### config.mk
export PLATFORM = ihp-sg13g2
export DESIGN_NAME = text_console_ctrl
export DESIGN_NICKNAME = d
export VERILOG_FILES = /design/src/rtl/text_console_ctrl.sv
export SDC_FILE = /design/constraint.sdc
export NUM_CORES = 1
export LEC_CHECK = 0
export BUFFER_PORTS_ARGS = -buffer_cell sg13g2_buf_2
export CAP_MARGIN = 10
export CORE_ASPECT_RATIO = 1.75
export CORE_MARGIN = 17
export CORE_UTILIZATION = 31
export DETAILED_ROUTE_END_ITERATION = 6
export SYNTH_ARGS = -nofsm -noshare
export SYNTH_HDL_FRONTEND = slang
export SYNTH_SLANG_ARGS = --single-unit
export TNS_END_PERCENT = 5
### constraint.sdc
create_clock -name CLK -period 1.6 [get_ports CLK]
set_input_delay 0.08 -clock CLK [delete_from_list [all_inputs] [get_ports CLK]]
set_output_delay 0.08 -clock CLK [all_outputs]
set_load 0.02 [all_outputs]
### src/rtl/text_console_ctrl.sv
// Write-side controller for the text-mode character RAM: accepts a byte stream,
// tracks the cursor and sequences character writes plus line/screen clears.
module text_console_ctrl #(
    parameter int unsigned COLS      = 40,
    parameter int unsigned ROWS      = 15,
    parameter int unsigned ADDR_W    = 11,
    parameter logic [7:0]  FILL_CHAR = 8'h20
) (
    input  logic              CLK,
    input  logic              reset,
    input  logic [7:0]        in_data,
    input  logic              in_valid,
    output logic              in_ready,
    output logic [ADDR_W-1:0] write_character_pos,
    output logic [7:0]        write_character,
    output logic              write_strobe,
    output logic [ADDR_W-1:0] cursor_pos,
    output logic              busy
);

    localparam int unsigned ColW = (COLS > 1) ? $clog2(COLS) : 1;
    localparam int unsigned RowW = (ROWS > 1) ? $clog2(ROWS) : 1;
    localparam int unsigned CntW = ADDR_W + 1;

    localparam logic [ColW-1:0]   ColLast  = ColW'(COLS - 1);
    localparam logic [ColW-1:0]   ColOne   = ColW'(1);
    localparam logic [RowW-1:0]   RowLast  = RowW'(ROWS - 1);
    localparam logic [RowW-1:0]   RowOne   = RowW'(1);
    localparam logic [CntW-1:0]   ColsCnt  = CntW'(COLS);
    localparam logic [CntW-1:0]   TotalCnt = CntW'(ROWS * COLS);
    localparam logic [CntW-1:0]   CntOne   = CntW'(1);
    localparam logic [ADDR_W-1:0] ColsAddr = ADDR_W'(COLS);
    localparam logic [ADDR_W-1:0] AddrOne  = ADDR_W'(1);

    typedef enum logic [1:0] {
        StIdle,
        StClearLine,
        StClearAll
    } state_e;

    state_e            state_q;
    logic [ColW-1:0]   col_q;
    logic [RowW-1:0]   row_q;
    logic [ADDR_W-1:0] base_q;
    logic [ADDR_W-1:0] cursor_q;
    logic [ADDR_W-1:0] wpos_q;
    logic [7:0]        wchar_q;
    logic              wstrobe_q;
    logic [CntW-1:0]   cnt_q;

    logic [RowW-1:0]   row_adv;
    logic [ADDR_W-1:0] base_adv;
    logic              accept;
    logic              printable;

    // Row base tracks row*COLS so no multiplier is needed; it wraps with the row.
    always_comb begin
        if (row_q == RowLast) begin
            row_adv  = '0;
            base_adv = '0;
        end else begin
            row_adv  = row_q + RowOne;
            base_adv = base_q + ColsAddr;
        end
    end

    assign in_ready  = (state_q == StIdle) && !reset;
    assign busy      = (state_q != StIdle) || reset;
    assign accept    = in_valid && in_ready;
    assign printable = (in_data >= 8'h20) && (in_data <= 8'h7E);

    assign write_character_pos = wpos_q;
    assign write_character     = wchar_q;
    assign write_strobe        = wstrobe_q;
    assign cursor_pos          = cursor_q;

    always_ff @(posedge CLK) begin
        if (reset) begin
            state_q   <= StClearAll;
            col_q     <= '0;
            row_q     <= '0;
            base_q    <= '0;
            cursor_q  <= '0;
            wpos_q    <= '0;
            wchar_q   <= '0;
            wstrobe_q <= 1'b0;
            cnt_q     <= '0;
        end else begin
            wstrobe_q <= 1'b0;
            unique case (state_q)
                StIdle: begin
                    if (accept) begin
                        if (printable) begin
                            wstrobe_q <= 1'b1;
                            wpos_q    <= cursor_q;
                            wchar_q   <= in_data;
                            if (col_q == ColLast) begin
                                col_q    <= '0;
                                row_q    <= row_adv;
                                base_q   <= base_adv;
                                cursor_q <= base_adv;
                                cnt_q    <= '0;
                                state_q  <= StClearLine;
                            end else begin
                                col_q    <= col_q + ColOne;
                                cursor_q <= cursor_q + AddrOne;
                            end
                        end else begin
                            case (in_data)
                                8'h0A: begin
                                    col_q    <= '0;
                                    row_q    <= row_adv;
                                    base_q   <= base_adv;
                                    cursor_q <= base_adv;
                                    cnt_q    <= '0;
                                    state_q  <= StClearLine;
                                end
                                8'h0D: begin
                                    col_q    <= '0;
                                    cursor_q <= base_q;
                                end
                                8'h08: begin
                                    if (col_q != '0) begin
                                        col_q     <= col_q - ColOne;
                                        cursor_q  <= cursor_q - AddrOne;
                                        wstrobe_q <= 1'b1;
                                        wpos_q    <= cursor_q - AddrOne;
                                        wchar_q   <= FILL_CHAR;
                                    end
                                end
                                8'h0C: begin
                                    col_q    <= '0;
                                    row_q    <= '0;
                                    base_q   <= '0;
                                    cursor_q <= '0;
                                    cnt_q    <= '0;
                                    state_q  <= StClearAll;
                                end
                                default: begin
                                end
                            endcase
                        end
                    end
                end
                StClearLine: begin
                    // One idle cycle after the final strobe before returning to StIdle.
                    if (cnt_q < ColsCnt) begin
                        wstrobe_q <= 1'b1;
                        wpos_q    <= base_q + cnt_q[ADDR_W-1:0];
                        wchar_q   <= FILL_CHAR;
                        cnt_q     <= cnt_q + CntOne;
                    end else begin
                        state_q <= StIdle;
                    end
                end
                StClearAll: begin
                    if (cnt_q < TotalCnt) begin
                        wstrobe_q <= 1'b1;
                        wpos_q    <= cnt_q[ADDR_W-1:0];
                        wchar_q   <= FILL_CHAR;
                        cnt_q     <= cnt_q + CntOne;
                    end else begin
                        state_q <= StIdle;
                    end
                end
                default: begin
                    state_q <= StIdle;
                end
            endcase
        end
    end

endmodule

Word-level counts from Yosys, hierarchy flattened
Index checks and enable logic that the tools add are counted.
{"block": "classes", "muxes": 50, "n_eq_ne": 20, "reduce_logical": 20, "addsub": 8, "n_lt_le_gt_ge": 4}
{"operator": "2-to-1 mux 11 bit", "count": 11}
{"operator": "2-to-1 mux 12 bit", "count": 6}
{"operator": "2-to-1 mux 8 bit", "count": 6}
{"operator": "one-hot mux 11 bit (4 select lines)", "count": 1}
{"operator": "one-hot mux 12 bit (3 select lines)", "count": 1}
{"operator": "one-hot mux 11 bit (3 select lines)", "count": 1}
{"operator": "== test 8 x 4 -> 1 bit (second input constant)", "count": 4}
{"operator": "one-hot mux 8 bit (3 select lines)", "count": 1}
{"operator": "one-hot mux 11 bit (2 select lines)", "count": 1}
{"operator": "2-to-1 mux 6 bit", "count": 3}
{"operator": "adder 12 x 1 -> 12 bit (second input constant)", "count": 1}
{"operator": "less-than comparator 12 x 10 -> 1 bit (second input constant)", "count": 1}
{"operator": "less-than comparator 12 x 6 -> 1 bit (second input constant)", "count": 1}
{"operator": "2-to-1 mux 4 bit", "count": 3}
{"operator": "one-hot mux 6 bit (2 select lines)", "count": 1}
{"operator": "AND reduction 4 bit", "count": 3}
{"operator": "AND reduction 6 bit", "count": 2}
{"operator": "adder 11 x 1 -> 11 bit (second input constant)", "count": 1}
{"operator": "adder 11 bit", "count": 1}
{"operator": "adder 11 x 6 -> 11 bit (second input constant)", "count": 1}
{"operator": "subtractor 11 x 1 -> 11 bit (second input constant)", "count": 1}
{"operator": "2-to-1 mux 2 bit", "count": 5}
{"operator": "inequality test 2 bit (second input constant)", "count": 5}
{"operator": "inequality test 3 x 2 -> 1 bit (second input constant)", "count": 3}
{"operator": "28 further kinds", "count": 38}
{"block": "totals", "in_bits": 11, "output_inout_bits": 33, "wordCells": 111, "regBits": 66}

Depth between registers and ports, before layout
{"block": "logic_depth", "word_depth": 6, "mapped_depth": 15, "ltp_nobuf": 10}

Least setup slack after synthesis
No wires, ideal clock.
{"block": "synth_timing", "path_kind": "register to register", "from": "register col_q[2]", "to": "register cnt_q[11]", "arrival_ns": 1.610, "setup_ns": 0.127, "required_ns": 1.473, "n_path_buf": 5, "period_less_slack_ns": 1.736, "path_stages_with_launch": 16, "slack_ns": -0.136, "cell_sequence": "dfrbpq_1 -> buf_8 -> and3_2 -> buf_2 -> nand3_1 -> buf_2 -> a21oi_1 -> o21ai_1 -> a21o_1 -> a21oi_2 -> and3_1 -> buf_8 -> and2_1 -> buf_8 -> nand4_1 -> a21oi_1"}
{"block": "synth_between", "elab_chain_cells": 3}
{"element": "start: declaration", "line_no": "42", "source": "logic [ColW-1:0] col_q;"}
{"element": "start signal: assignment", "line_no": "105", "source": "col_q <= col_q + ColOne;"}
{"element": "start signal: assignment", "line_no": "124", "source": "col_q <= col_q - ColOne;"}
{"element": "== test 6 bit", "line_no": "97", "source": "if (col_q == ColLast) begin"}
{"element": "inequality test 3 x 2 -> 1 bit (no source line)"}
{"element": "AND reduction 6 bit (no source line)"}
{"element": "end signal: assignment", "line_no": "151", "source": "cnt_q <= cnt_q + CntOne;"}
{"element": "end signal: assignment", "line_no": "161", "source": "cnt_q <= cnt_q + CntOne;"}
{"element": "end: declaration", "line_no": "49", "source": "logic [CntW-1:0] cnt_q;"}
No other way between the ends.
A chain may end at the register's enable or synchronous reset.

Worst setup path in the final report
{"block": "layout_timing", "from": "register cnt_q[2]", "to": "register wpos_q[7] (netlist: write_character_pos[7])"}
{"block": "layout_between", "elab_chain_cells": 3, "elab_cells_between_ends": 8, "cone_classes": "1 x add/sub; 2 x order compare; 2 x eq/ne; 2 x mux; 1 x reduce/logical"}
{"element": "adder 11 bit, or another cell as far along", "line_no": "149", "source": "wpos_q <= base_q + cnt_q[ADDR_W-1:0];"}
{"element": "2-to-1 mux 11 bit / inequality test 2 bit (equally long branches)"}
{"element": "one-hot mux 11 bit (3 select lines) / AND reduction 6 bit (equally long branches)"}
{"element": "end signal: assignment", "line_no": "95", "source": "wpos_q <= cursor_q;"}
{"element": "end signal: assignment", "line_no": "149"}
{"element": "end signal: assignment", "line_no": "159", "source": "wpos_q <= cnt_q[ADDR_W-1:0];"}
{"element": "end: declaration", "line_no": "46", "source": "logic [ADDR_W-1:0] wpos_q;"}
Several ways; a longest one is shown, not always the timed one. The select of a mux whose other input is x is not followed.

==> impl_metrics.json <==
{
  "critPathMostFrequentCell": "o21ai_1",
  "synth_comb_area_leader": "simple AND/OR/NAND/NOR gates",
  "routed_wl_mm": 22.65,
  "fanout_violations": 1,
  "drv_cap": 0,
  "required_ns": 1.79,
  "wl_metal4_mm": 2.084,
  "slowest_delay_ns": 0.20,
  "fin_ws_ns": -0.01994,
  "tap_cells": 0,
  "crit_fanout": 4,
  "fin_skew_ns": 0.008581,
  "coreArea_sq_um": 28800,
  "grt_pass1_vias": 5187,
  "seq_area_sq_um": 3192,
  "ir_worst_vdd_mv": 13.21,
  "cp-start-kind": "flop",
  "metal3_usage": 0.08481,
  "setup_viol": 2,
  "initial_core_util": 0.3177,
  "swShare": 0.1702,
  "rows": 59,
  "drt_iter0_drc": 410,
  "dp_hpwl_mm": 18.23,
  "grtUsagemetal2": 0.2109,
  "max_freq_mhz": 617.3,
  "avgSynthCellArea_sq_um": 13.15,
  "synth-compound-area-share": 0.2089,
  "status": "finished, violations left",
  "grt_pass1_wl_mm": 34.36,
  "internal-power_mw": 3.800,
  "synthCells": 696,
  "p_leak_nw": 1109,
  "hold_viol": 0,
  "wl_metal3_mm": 7.702,
  "final_max_slew_viol_count": 0,
  "grtUsagemetal4": 0.002881,
  "first_pass_iters": 5,
  "clock-sinks": 65,
  "gp_congestion": 0.5089,
  "grt_usage": 0.07156,
  "ys_seq_area_frac": 0.3480,
  "layout.nets": 928,
  "multiInputGateArea_sq_um": 5225,
  "synthMuxAreaShare": 0.008131,
  "slowest_stage": "dfrbpq_2",
  "clk_pin_slew_worst_paths_ns": 0.03,
  "die_area_sq_um": 42820,
  "p_clk_frac": 0.474,
  "route.vias.total": 5685,
  "fin_crit_ns": 1.620,
  "cts_max_level": 4,
  "cp.arrival_ns": 1.81,
  "io_pins": 44,
  "final.period_utilization": 1.012,
  "fillers": 1907,
  "pwr-share-comb": 0.042,
  "power_switching_uw": 779.4,
  "violations": "max-fanout violations, negative setup slack",
  "clockRootBuffer": "buf_8",
  "clockBufferDepth": 2,
  "hp-class": "in -> reg",
  "worstMarginPinSlew_ns": 0.3150,
  "synth_xor_area_frac": 0.07139,
  "finalSetupTns_ns": -0.02200,
  "wl_per_cell_um": 24.35,
  "synth-simple-area-share": 0.2711,
  "die_w_um": 163.9,
  "antenna_found_initial": 0,
  "io_buffers": 42,
  "clock_latency_ns": 0.30,
  "ys_seq_elements": 65,
  "utilization": 0.4066,
  "final_layout_size_suffix_gt1_frac": 0.1484,
  "crit_type": "reg -> reg",
  "pwr-share-seq": 0.484,
  "areaGrowthSynthToFinish_pct": 27.96,
  "powerDensity_nw_per_um2": 391.2,
  "grt-busiest-layer": "Metal2",
  "via_per_inst": 6.113,
  "rsz0062_at_grt": "yes",
  "drc": 0,
  "grt_max_degree": 17,
  "wirelength_metal2_mm": 12.85,
  "slew-limit-headroom": 0.8744,
  "die_y_um": 261.3,
  "netlist-cell-type-count": 37,
  "end_kind": "flop",
  "antenna_left": 0,
  "cts_tree": "built",
  "diodes": 0,
  "path_cells": "a22oi_1 > o21ai_1 > a21o_1 > a221oi_1 > buf_2 > nor3_2 > o21ai_1 > xnor2_1 > a221oi_1 > o21ai_1 > and2_1",
  "cts_buffers": 17,
  "synth_area_sq_um": 9150,
  "yosys_warnings": 1,
  "overflow": 0
}
[power by group through the flow]
| stage | Combinational [mW] | Clock, mW | Sequential [mW] |
|---|---|---|---|
| floorplan | 0.104 | 0 | 2.24 |
| global placement | 0.180 | 0 | 2.23 |
| detailed placement | 0.182 | 0 | 2.23 |
| CTS | 0.185 | 2.21 | 2.21 |
| global route | 0.215 | 2.28 | 2.21 |
| finish | 0.194 | 2.17 | 2.22 |
[critical path: cells and delay by family (launching register included)]
family,cells,cell delay [ns]
simple gates,2,0.13
xor+xnor,1,0.11
compound gates,7,0.95
flops,1,0.20
buf+inv,1,0.13
[repair_timing]
action	in CTS	in global routing
hold endpoints to repair	1	0
endpoints found under the setup margin	13	31
resized for setup	8	36
hold buffers	1	0
pin swaps	1	27
setup buffers	0	7
[path summary, 6_finish.rpt]
path                           start                endpoint  slack, ns  cells after the start
setup / recovery            cnt_q[2]  write_character_pos[7]      -0.02                     11
hold / removal            in_data[0]      write_character[0]       0.02                      3
setup reg to reg            cnt_q[2]  write_character_pos[7]      -0.02                     11
hold reg to reg   write_character[2]      write_character[2]       0.30                      2
[cell usage in the layout, fill, tap and decap left out, types with 4 or more instances in the layout]
cell / count
nor2_2: 6
tiehi: 65
nand2b_1: 14
inv_1: 40
xor2_1: 15
xnor2_1: 30
nor3_1: 23
buf_2: 73
or2_1: 11
nand4_1: 8
a221oi_1: 15
nand3_1: 26
buf_1: 129
nor3_2: 9
a21o_1: 12
o21ai_1: 69
nand2_1: 59
buf_4: 11
a21oi_1: 65
nor2b_1: 15
buf_8: 4
nor2_1: 71
buf_16: 16
a22oi_1: 27
nand3b_1: 4
dfrbpq_2: 4
dfrbpq_1: 61
and4_1: 4
and2_1: 16
[routing by layer]
| layer | part of all wire | vias up |
|---|---|---|
| Metal1 | - | 2820 |
| Metal3 | 0.34 | 259 |
| Metal5 | 0.00031 | - |
| Metal2 | 0.57 | 2602 |
| Metal4 | 0.092 | 4 |
[cells by family after synthesis]
kind of cell,count (synthesis)
and+or+nand+nor,286
muxes,3
buffers and inverters,104
xor gates and xnor gates,45
DFF,65
other,2
AOI/OAI and AO/OA,191
[cell usage after synthesis]
master	n	area (sq um)
xor2_1	15	217.7
or4_1	3	43.55
a21oi_1	67	607.8
and3_2	1	12.70
or2_1	11	99.79
nand2_1	61	442.7
buf_8	5	117.9
nand3b_1	4	50.80
nand2b_1	14	127.0
nor2b_1	18	163.3
o21ai_1	69	626.0
and4_1	4	58.06
a22oi_1	27	292.9
or3_1	1	12.70
a221oi_1	15	217.7
nor3_2	2	32.66
buf_1	61	442.7
tielo	1	7.258
buf_4	3	43.55
mux2_1	2	36.29
nor2_1	77	558.8
nand2b_2	1	14.52
and2_1	18	163.3
nand3_1	26	235.9
mux4_1	1	38.10
nor4_1	1	10.89
nand4_1	8	87.09
dfrbpq_1	65	3184
inv_1	25	136.1
and3_1	4	50.80
nor3_1	30	272.2
a21oi_2	1	14.52
nor4_2	2	43.55
tiehi	1	7.258
buf_2	10	90.72
a21o_1	12	152.4
xnor2_1	30	435.5
[cell type report]
class | count | share of cell area
Multi-Input combinational cell | 525 | 0.4463
Sequential cell | 65 | 0.2726
Timing Repair Buffer | 217 | 0.1576
Clock buffer | 17 | 0.06400
Tie cell | 66 | 0.04091
Inverter | 25 | 0.01162
Clock inverter | 15 | 0.006974
[stage by stage]
stage	hold slack (ns)	cell area [sq um]	cells	setup WS, ns	power [mW]
finish	0.01952	11710	930	-0.01994	4.581
global route	0.001249	11710	930	-0.09539	4.712
CTS	0.0005257	11520	923	0.002055	4.608
detailed placement	0.2859	10650	890	-0.07223	2.415
global placement	0.2813	10650	890	-0.08292	2.413
floorplan	0.1939	9634	760	-0.08167	2.340
[state kept, by name (all words and copies together) (netlist names)]
| register | count |
|---|---|
| cursor_pos | 11 |
| col_q | 6 |
| state_q | 2 |
| cnt_q | 12 |
| write_character | 7 |
| write_character_pos | 11 |
| base_q | 11 |
| row_q | 4 |
| write_strobe | 1 |
Power figures use the tool's default switching activity.
